File: src/rtl/router_pkt_tx_if.sv
// Host/router-side signal bundle for router_pkt_tx.
//   slave  : the transmitter (router_pkt_tx) view
//   master : the host/test view that drives writes, start, dest_addr and busy
// Signals:
//   wr_en, wr_data            payload buffer write
//   start, dest_addr          send request and destination port (3 illegal)
//   busy                      router stall
//   pkt_valid, data_out       byte-serial stream to the router
//   tx_active, done           status: not idle / parity accepted pulse
//   start_err, wr_drop        rejected start / discarded write pulses
//   wr_count                  bytes currently buffered
interface router_pkt_tx_if;
  logic       wr_en;
  logic [7:0] wr_data;
  logic       start;
  logic [1:0] dest_addr;
  logic       busy;
  logic       pkt_valid;
  logic [7:0] data_out;
  logic       tx_active;
  logic       done;
  logic       start_err;
  logic       wr_drop;
  logic [5:0] wr_count;

  modport slave (
    input  wr_en, wr_data, start, dest_addr, busy,
    output pkt_valid, data_out, tx_active, done, start_err, wr_drop, wr_count
  );

  modport master (
    output wr_en, wr_data, start, dest_addr, busy,
    input  pkt_valid, data_out, tx_active, done, start_err, wr_drop, wr_count
  );
endinterface

File: src/rtl/router_pkt_tx.sv
// Packet source for a router input port. Buffers up to 63 payload bytes, then
// sends header {len, addr}, the payload and a trailing XOR parity byte with
// pkt_valid framing, honouring the router's busy stall. All outputs registered.
// Ports:
//   clock  rising-edge clock
//   reset  asynchronous active-high reset
//   bus    router_pkt_tx_if.slave (write port, start request, stream, status)
// Parameters:
//   IDLE_GAP  idle cycles after each parity byte before IDLE (minimum 1)
module router_pkt_tx #(
  parameter int unsigned IDLE_GAP = 2
) (
  input  logic           clock,
  input  logic           reset,
  router_pkt_tx_if.slave bus
);

  localparam int unsigned GapW = (IDLE_GAP > 1) ? $clog2(IDLE_GAP) : 1;
  localparam logic [GapW-1:0] GapLast = GapW'(IDLE_GAP - 1);

  typedef enum logic [2:0] {StIdle, StHeader, StPayload, StParity, StGap} state_e;

  state_e          state_q, state_d;
  logic [5:0]      cnt_q, cnt_d;
  logic [5:0]      len_q, len_d;
  logic [5:0]      idx_q, idx_d;
  logic [7:0]      par_q, par_d;
  logic [GapW-1:0] gap_q, gap_d;
  logic [7:0]      dout_q, dout_d;
  logic            pv_q, pv_d;
  logic            act_q, act_d;
  logic            done_q, done_d;
  logic            serr_q, serr_d;
  logic            drop_q, drop_d;
  logic            mem_we;
  logic [7:0]      mem_q [64];

  // Payload storage has no reset; its contents are irrelevant after reset.
  always_ff @(posedge clock) begin
    if (mem_we) begin
      mem_q[cnt_q] <= bus.wr_data;
    end
  end

  // Outputs are computed for the next state so the registered value lines up
  // with the state being entered (header appears on the start-accept edge).
  always_comb begin
    state_d = state_q;
    cnt_d   = cnt_q;
    len_d   = len_q;
    idx_d   = idx_q;
    par_d   = par_q;
    gap_d   = gap_q;
    dout_d  = dout_q;
    pv_d    = pv_q;
    done_d  = 1'b0;
    serr_d  = 1'b0;
    drop_d  = 1'b0;
    mem_we  = 1'b0;

    unique case (state_q)
      StIdle: begin
        if (bus.start) begin
          if (cnt_q == 6'd0 || bus.dest_addr == 2'd3) begin
            serr_d = 1'b1;
          end else begin
            state_d = StHeader;
            len_d   = cnt_q;
            dout_d  = {cnt_q, bus.dest_addr};
            pv_d    = 1'b1;
          end
        end
        // A write alongside start is always dropped, whatever start's outcome.
        if (bus.wr_en) begin
          if (bus.start || cnt_q == 6'd63) begin
            drop_d = 1'b1;
          end else begin
            mem_we = 1'b1;
            cnt_d  = cnt_q + 6'd1;
          end
        end
      end
      StHeader: begin
        if (!bus.busy) begin
          par_d   = dout_q;
          idx_d   = 6'd0;
          dout_d  = mem_q[0];
          state_d = StPayload;
        end
      end
      StPayload: begin
        if (!bus.busy) begin
          par_d = par_q ^ dout_q;
          idx_d = idx_q + 6'd1;
          if (idx_q == len_q - 6'd1) begin
            state_d = StParity;
            dout_d  = par_q ^ dout_q;
            pv_d    = 1'b0;
          end else begin
            dout_d = mem_q[idx_q + 6'd1];
          end
        end
      end
      StParity: begin
        if (!bus.busy) begin
          state_d = StGap;
          done_d  = 1'b1;
          cnt_d   = 6'd0;
          dout_d  = 8'h00;
          gap_d   = '0;
        end
      end
      StGap: begin
        if (gap_q == GapLast) begin
          state_d = StIdle;
        end else begin
          gap_d = gap_q + 1'b1;
        end
      end
      default: state_d = StIdle;
    endcase

    if (state_q != StIdle && bus.wr_en) begin
      drop_d = 1'b1;
    end

    act_d = (state_d != StIdle);
  end

  always_ff @(posedge clock or posedge reset) begin
    if (reset) begin
      state_q <= StIdle;
      cnt_q   <= 6'd0;
      len_q   <= 6'd0;
      idx_q   <= 6'd0;
      par_q   <= 8'h00;
      gap_q   <= '0;
      dout_q  <= 8'h00;
      pv_q    <= 1'b0;
      act_q   <= 1'b0;
      done_q  <= 1'b0;
      serr_q  <= 1'b0;
      drop_q  <= 1'b0;
    end else begin
      state_q <= state_d;
      cnt_q   <= cnt_d;
      len_q   <= len_d;
      idx_q   <= idx_d;
      par_q   <= par_d;
      gap_q   <= gap_d;
      dout_q  <= dout_d;
      pv_q    <= pv_d;
      act_q   <= act_d;
      done_q  <= done_d;
      serr_q  <= serr_d;
      drop_q  <= drop_d;
    end
  end

  assign bus.pkt_valid = pv_q;
  assign bus.data_out  = dout_q;
  assign bus.tx_active = act_q;
  assign bus.done      = done_q;
  assign bus.start_err = serr_q;
  assign bus.wr_drop   = drop_q;
  assign bus.wr_count  = cnt_q;

endmodule
File: src/flat_wrapper.sv
// flat-port wrapper written by rule: the top's interface ports become plain ports
module router_pkt_tx_flat 
#(
  parameter int unsigned IDLE_GAP = 2
)
  (clock, reset, bus_wr_en, bus_wr_data, bus_start, bus_dest_addr, bus_busy, bus_pkt_valid, bus_data_out, bus_tx_active, bus_done, bus_start_err, bus_wr_drop, bus_wr_count);
  router_pkt_tx_if bus_i ();
  input  logic clock;
  input  logic reset;
  input wire logic [$bits(bus_i.wr_en)-1:0] bus_wr_en;
  input wire logic [$bits(bus_i.wr_data)-1:0] bus_wr_data;
  input wire logic [$bits(bus_i.start)-1:0] bus_start;
  input wire logic [$bits(bus_i.dest_addr)-1:0] bus_dest_addr;
  input wire logic [$bits(bus_i.busy)-1:0] bus_busy;
  output wire logic [$bits(bus_i.pkt_valid)-1:0] bus_pkt_valid;
  output wire logic [$bits(bus_i.data_out)-1:0] bus_data_out;
  output wire logic [$bits(bus_i.tx_active)-1:0] bus_tx_active;
  output wire logic [$bits(bus_i.done)-1:0] bus_done;
  output wire logic [$bits(bus_i.start_err)-1:0] bus_start_err;
  output wire logic [$bits(bus_i.wr_drop)-1:0] bus_wr_drop;
  output wire logic [$bits(bus_i.wr_count)-1:0] bus_wr_count;
  assign bus_i.wr_en = bus_wr_en;
  assign bus_i.wr_data = bus_wr_data;
  assign bus_i.start = bus_start;
  assign bus_i.dest_addr = bus_dest_addr;
  assign bus_i.busy = bus_busy;
  assign bus_pkt_valid = bus_i.pkt_valid;
  assign bus_data_out = bus_i.data_out;
  assign bus_tx_active = bus_i.tx_active;
  assign bus_done = bus_i.done;
  assign bus_start_err = bus_i.start_err;
  assign bus_wr_drop = bus_i.wr_drop;
  assign bus_wr_count = bus_i.wr_count;
  router_pkt_tx #(.IDLE_GAP(IDLE_GAP)) u_core (.clock(clock), .reset(reset), .bus(bus_i));
endmodule
File: config.mk
export PLATFORM = ihp-sg13g2
export DESIGN_NAME = router_pkt_tx_flat
export DESIGN_NICKNAME = d
export VERILOG_FILES = /design/src/rtl/router_pkt_tx_if.sv /design/src/rtl/router_pkt_tx.sv /design/src/flat_wrapper.sv
export SDC_FILE = /design/constraint.sdc
export NUM_CORES = 1
export LEC_CHECK = 0
export ABC_AREA = 0
export BUFFER_PORTS_ARGS = -buffer_cell sg13g2_buf_1
export CAP_MARGIN = 15
export CORE_ASPECT_RATIO = 0.75
export CORE_MARGIN = 20
export CORE_UTILIZATION = 40
export CTS_CLUSTER_DIAMETER = 30
export DETAILED_ROUTE_END_ITERATION = 8
export GPL_TIMING_DRIVEN = 1
export MAX_ROUTING_LAYER = Metal4
export PLACE_DENSITY_LB_ADDON = 0.15
export SKIP_LAST_GASP = 1
export SLEW_MARGIN = 40
export SYNTH_ARGS = -nofsm -noshare
export SYNTH_HDL_FRONTEND = slang
export SYNTH_SLANG_ARGS = --single-unit
File: constraint.sdc
create_clock -name clock -period 4 [get_ports clock]
set_clock_uncertainty 0.2 [all_clocks]
set_input_delay 0.6 -clock clock [delete_from_list [all_inputs] [get_ports clock]]
set_output_delay 0.6 -clock clock [all_outputs]
set_load 0.02 [all_outputs]
**After elaboration in Yosys (flattened, before gate mapping)**

Memory sizes are Yosys's and may differ from the RTL's.
Index checks and enable logic that the tools add are counted.

- Flip-flop bits (word level): 43
- RAM bits: 512
- Input port bits: 15
- Word-level logic and storage cells: 98
- Memories kept: 1

Memory list:

| name | depth | width | rd ports | clocked after memory_dff | wr ports | RTL line | source |
|---|---|---|---|---|---|---|---|
| u_core.mem_q | 64 | 8 | 2 | 0 | 1 | router_pkt_tx.sv:36 | `logic [7:0] mem_q [64];` |

- Add/subtract/negate cells: 4
- Equality and inequality tests: 15
- Muxes and demuxes: 46
- Bitwise logic cells: 2
- Reductions and logical operators: 18

Operator list:

| kind | count |
|---|---|
| two-way mux 8 bit | 8 |
| case mux 8 bit (4 select lines) | 1 |
| two-way mux 6 bit | 4 |
| case mux 6 bit (2 select lines) | 2 |
| two-way mux 3 bit | 7 |
| two-way mux 1 bit | 20 |
| case mux 8 bit (2 select lines) | 1 |
| case mux 3 bit (5 select lines) | 1 |
| inequality test 2 bit (second input constant) | 7 |
| adder 6 x 1 -> 6 bit (second input constant) | 2 |
| nonzero test 2 bit | 4 |
| bitwise XOR 8 bit | 1 |
| == test 3 x 2 -> 1 bit (second input constant) | 2 |
| == test 6 bit | 1 |
| == test 6 bit (second input constant) | 1 |
| zero test 6 bit | 1 |
| AND reduction 3 bit | 2 |
| AND reduction 6 bit | 1 |
| nonzero test 3 bit | 2 |
| subtractor 6 x 1 -> 6 bit (second input constant) | 1 |
| AND reduction 5 bit | 1 |
| case mux 1 bit (2 select lines) | 2 |
| AND reduction 4 bit | 1 |
| nonzero test 4 bit | 1 |
| other kinds (10) | 11 |

**Longest topological paths before layout**

- Word-level depth: 7
- Depth in mapped cells: 11
- Gate-level depth less buffers: 7

**Worst setup path before layout**

OpenSTA, ideal clock, no wires.

- Path kind: input-to-reg
- From: input port bus_start
- To: memory u_core.mem_q[17][0]
- Arrival: 1.488 ns
- Setup slack: 2.190 ns
- Stages on the path: 9
- Path buffers: 2
- Cell sequence: nor2_2 > nand2_1 > or2_1 > buf_8 > inv_4 > nand3_1 > nor3_2 > buf_8 > mux2_1

- Cells in the longest elaborated chain, start to end: 6

RTL lines:

| what | RTL line | source |
|---|---|---|
| start, declared | flat_wrapper.sv:12 | `input wire logic [$bits(bus_i.start)-1:0] bus_start;` |
| logical OR 1 bit | router_pkt_tx.sv:75 | `if (bus.start \|\| cnt_q == 6'd63) begin` |
| two-way mux 1 bit | router_pkt_tx.sv:75 |  |
| two-way mux 1 bit | router_pkt_tx.sv:74 | `if (bus.wr_en) begin` |
| two-way mux 1 bit | router_pkt_tx.sv:61 | `unique case (state_q)` |
| two-way mux 1 bit | router_pkt_tx.sv:40 | `if (mem_we) begin` |
| two-way mux 1 bit (implied by the code) | router_pkt_tx.sv:41 | `mem_q[cnt_q] <= bus.wr_data;` |
| end, declared | router_pkt_tx.sv:36 |  |

No other way between the ends.

**Final worst setup path**

- From: register u_core.cnt_q[5], in the netlist u_core.bus.wr_count[5]
- To: memory u_core.mem_q[49][0]

- Cells in the longest elaborated chain, start to end: 7

RTL lines:

| what | RTL line | source |
|---|---|---|
| start, declared | router_pkt_tx.sv:24 | `logic [5:0] cnt_q, cnt_d;` |
| start signal, assigned | router_pkt_tx.sv:146 | `cnt_q <= cnt_d;` |
| == test 6 bit | router_pkt_tx.sv:75 |  |
| logical OR 1 bit | router_pkt_tx.sv:75 |  |
| two-way mux 1 bit | router_pkt_tx.sv:75 |  |
| two-way mux 1 bit | router_pkt_tx.sv:74 |  |
| two-way mux 1 bit | router_pkt_tx.sv:61 |  |
| two-way mux 1 bit | router_pkt_tx.sv:40 |  |
| two-way mux 1 bit (implied by the code) | router_pkt_tx.sv:41 |  |

Several ways; a longest one is shown, not always the timed one.

==> results by group <==
Run status
  • Status: finished with violations
  • Violated checks: fanout limit

STA
  • Final cycle utilization of the critical path: between 70% and 80%
  • Sum of negative setup slack: 0 ns
  • Max-fanout violation count: 1
  • Tmin final: a little over 3 ns
  • Final setup viols: 0
  • Fin. max-slew vios: 0
  • Final Hold Fails: 0
  • Slew Limit Headroom: 51.2%
  • Final worst slack: 0.969 ns
  • FMAX: ~330 MHz
  • Unrepaired setup endpoints after global routing: no
  • Worst Tran Pin Value: 1.22 ns

Logic synthesis
  • Yosys top cell area share: approximately 54%
  • Syn Inst Count: roughly 2.2k
  • Largest area contributor in the netlist: dfrbpq_1
  • Syn avg cell area: around 22 sq um
  • Synth area leaders: dfrbpq_1, mux2_1, mux4_1
  • Ys flop type: dfrbpq_1
  • Seq/Total Area, Yosys: roughly 54%
  • Flops & latches, synth: 547
  • Synthesized area: 49,700 sq um
  • Distinct cell type count after synthesis: 41
  • Synth Warn #: 2

Detailed routing
  • Pre-antenna DRT Iters: 5
  • Antenna viol nets, final: 0
  • Via/cell ratio: just over 6
  • Final WL: ~110 mm
  • Via count: approximately 18k
  • # DRC: 0
  • WL per Instance: around 37 microns
  • Initial DRC Count: 940

Worst hold path
  • Hold Path Stages: 2
  • Hold WC Path Type: flip-flop to flip-flop
  • Hold_sp: u_core.bus.pkt_valid
  • Hold Path Sink: u_core.bus.pkt_valid

Global routing
  • Vias in the first global route: 20.1k
  • Gr usage total: 13.0%
  • Global route total overflow: 0
  • First-pass GRT wire length: between 150 and 200 mm
  • Largest net degree at the start of global routing: 17
  • Initial antenna violation count: 0

Power and ir drop
  • Total power: between 20 and 25 mW
  • Peak supply drop: around 7.0 mV
  • Leakage: 4300 nW
  • PwrDens: approximately 370 nW/um^2

Final layout
  • Post-Layout Cell Count: 3,000
  • Most common cell after layout, fill and taps aside: mux2_1
  • Nets: roughly 2.9k
  • Most frequent cells in the layout: mux2_1, dfrbpq_1, tiehi
  • Fraction of final layout cells sized beyond drive strength 1: between 10% and 20%
  • P&R area growth vs syn: 24.4%
  • Diodes inserted: 0

Worst setup path
  • Worst Path Max Fanout: 8
  • Critical path required time: 4.07 ns
  • Crit Path Category: flip-flop to flip-flop
  • CP arrival: a little over 3 ns
  • CP endpoint kind: flip-flop
  • Critical Path, Cell by Cell: buf_1 -> nor2b_1 -> nand2_1 -> nor3_1 -> mux2_1
  • Worst r2r src: u_core.bus.wr_count[5]
  • Worst R2R Setup Slack: 0.97 ns
  • CP max-delay cell: nor3_1
  • Highest cell delay on the worst timing path: between 1 and 1.5 ns
  • R2R cell count: 5
  • Worst reg2reg path endpoint: u_core.mem_q[49][0]
  • Startpoint Class: flip-flop

Placement
  • Dpl ws: slightly below 1 ns
  • Port Buffers: 33
  • Post-DP HPWL: between 80 and 90 mm
  • GP Congestion: about 0.64
  • Placed cell count: 2,712

Clock network
  • Post-CTS sizing: 0
  • Clock root buffer: buf_16
  • Clk sinks: 547
  • Longest Clk Path Bufs: 4
  • H-tree levels: 5
  • CTS clk-pin slew, worst paths: approximately 0.02 ns
  • Cts hold-fix bufs: 0
  • CTS tree: built
  • Insertion delay to the later sink of the worst-skew pair: 0.41 ns
  • Post-CTS Setup Inserts: 0
  • Total CTS buffers: 188

Die
  • Tapcell count: 0
  • Initial Util: roughly two fifths
  • Die Width: 447 microns
  • Row cnt: 80
  • Core ar.: ~120,000 sq um
  • Ports: 34
  • Die area: 154,000 sq um
  • Die Y: about 350 microns

Flow run
  • Max Cap Viol: 0
routing by layer:
layer   track usage (%)  routed length, microns  vias up
Metal5                -                       0        -
Metal4            0.338                    2940        0
Metal3             17.3                   57200      410
Metal2             20.3                   52300     8666
Metal1                -                       -     9392
Yosys cell counts, types with 4 or more instances:
cell	count
dfrbpq_1	547
buf_2	94
a21oi_1	73
nor3_2	5
nand2_2	10
nor3_1	19
nor2b_1	35
or2_1	8
o21ai_1	105
and3_1	9
nand2b_1	23
nand3_1	41
and2_1	44
a21oi_2	11
mux2_1	557
a21o_1	8
nor2_1	83
xnor2_1	9
inv_1	30
xor2_1	6
buf_4	53
mux4_1	50
a22oi_1	88
nand3b_1	14
nor2_2	5
buf_1	77
nor4_1	4
a221oi_1	42
nand4_1	14
buf_8	37
nand2_1	102
and4_1	4
worst max-delay path: cells and delay by family (launching register included):
kind | cells | cell delay (ns)
mux | 1 | 0.33
buf+inv | 1 | 0.23
flops | 1 | 0.27
simple gates | 3 | 1.86
area by class of cell:
| cell class | count | area, sq um |
|---|---|---|
| fillers | 6557 | 61100 |
| flip-flops and latches | 547 | 26800 |
| multi-input cells | 1379 | 19500 |
| clock buffers | 212 | 9360 |
| tie cells | 504 | 3660 |
| repair buffers | 247 | 1790 |
| clock inverters | 76 | 519 |
| inverters | 35 | 207 |
how the worst max path moves through the flow:
stage | slack (ns) | start | depth (start not counted) | endpoint
after floorplan | 2.19 | bus_start | 9 | u_core.mem_q[17][0]
after global placement | 0.97 | bus_start | 7 | u_core.mem_q[49][0]
after detailed placement | 0.97 | bus_start | 7 | u_core.mem_q[49][4]
after CTS | 1.04 | u_core.bus.wr_count[5] | 5 | u_core.mem_q[49][0]
after global routing | 0.85 | u_core.bus.wr_count[5] | 5 | u_core.mem_q[49][1]
final | 0.97 | u_core.bus.wr_count[5] | 5 | u_core.mem_q[49][0]
cell families after synthesis:
family,count (synthesis),share of synthesized area [%]
buffers and inverters,299,6.83
AOI/OAI and AO/OA,327,6.92
muxes,609,24.2
other,1,0.0146
xor gates and xnor gates,15,0.438
DFF,547,53.9
and+or+nand+nor,428,7.66
where the power goes:
part | switching [mW] | internal (mW)
logic | 2.44 | 1.63
clock network | 2.64 | 7.55
registers | 0.348 | 8.34
total | 5.43 | 17.5
state kept, by name, indices dropped and copies added, names as in the netlist:
| register | flops |
|---|---|
| u_core.mem_q | 504 |
| u_core.bus.data_out | 8 |
| u_core.par_q | 8 |
| u_core.bus.wr_count | 6 |
| u_core.idx_q | 6 |
| u_core.len_q | 6 |
| u_core.state_q | 3 |
| u_core.bus.done | 1 |
| u_core.bus.pkt_valid | 1 |
| u_core.bus.start_err | 1 |
| u_core.bus.tx_active | 1 |
| u_core.bus.wr_drop | 1 |
| u_core.gap_q | 1 |
metrics by stage:
stage | hold slack [ns] | util [%] | instance area [sq um]
after floorplan | 0.0700 | - | 53400
after global placement | 0.0801 | 42.3 | 52000
after detailed placement | 0.0842 | 42.3 | 52000
after CTS | 0.0898 | 50.3 | 61800
after global routing | 0.0988 | 50.3 | 61800
final | 0.0861 | 50.3 | 61800
No activity file was read; power rests on OpenSTA's default activity.
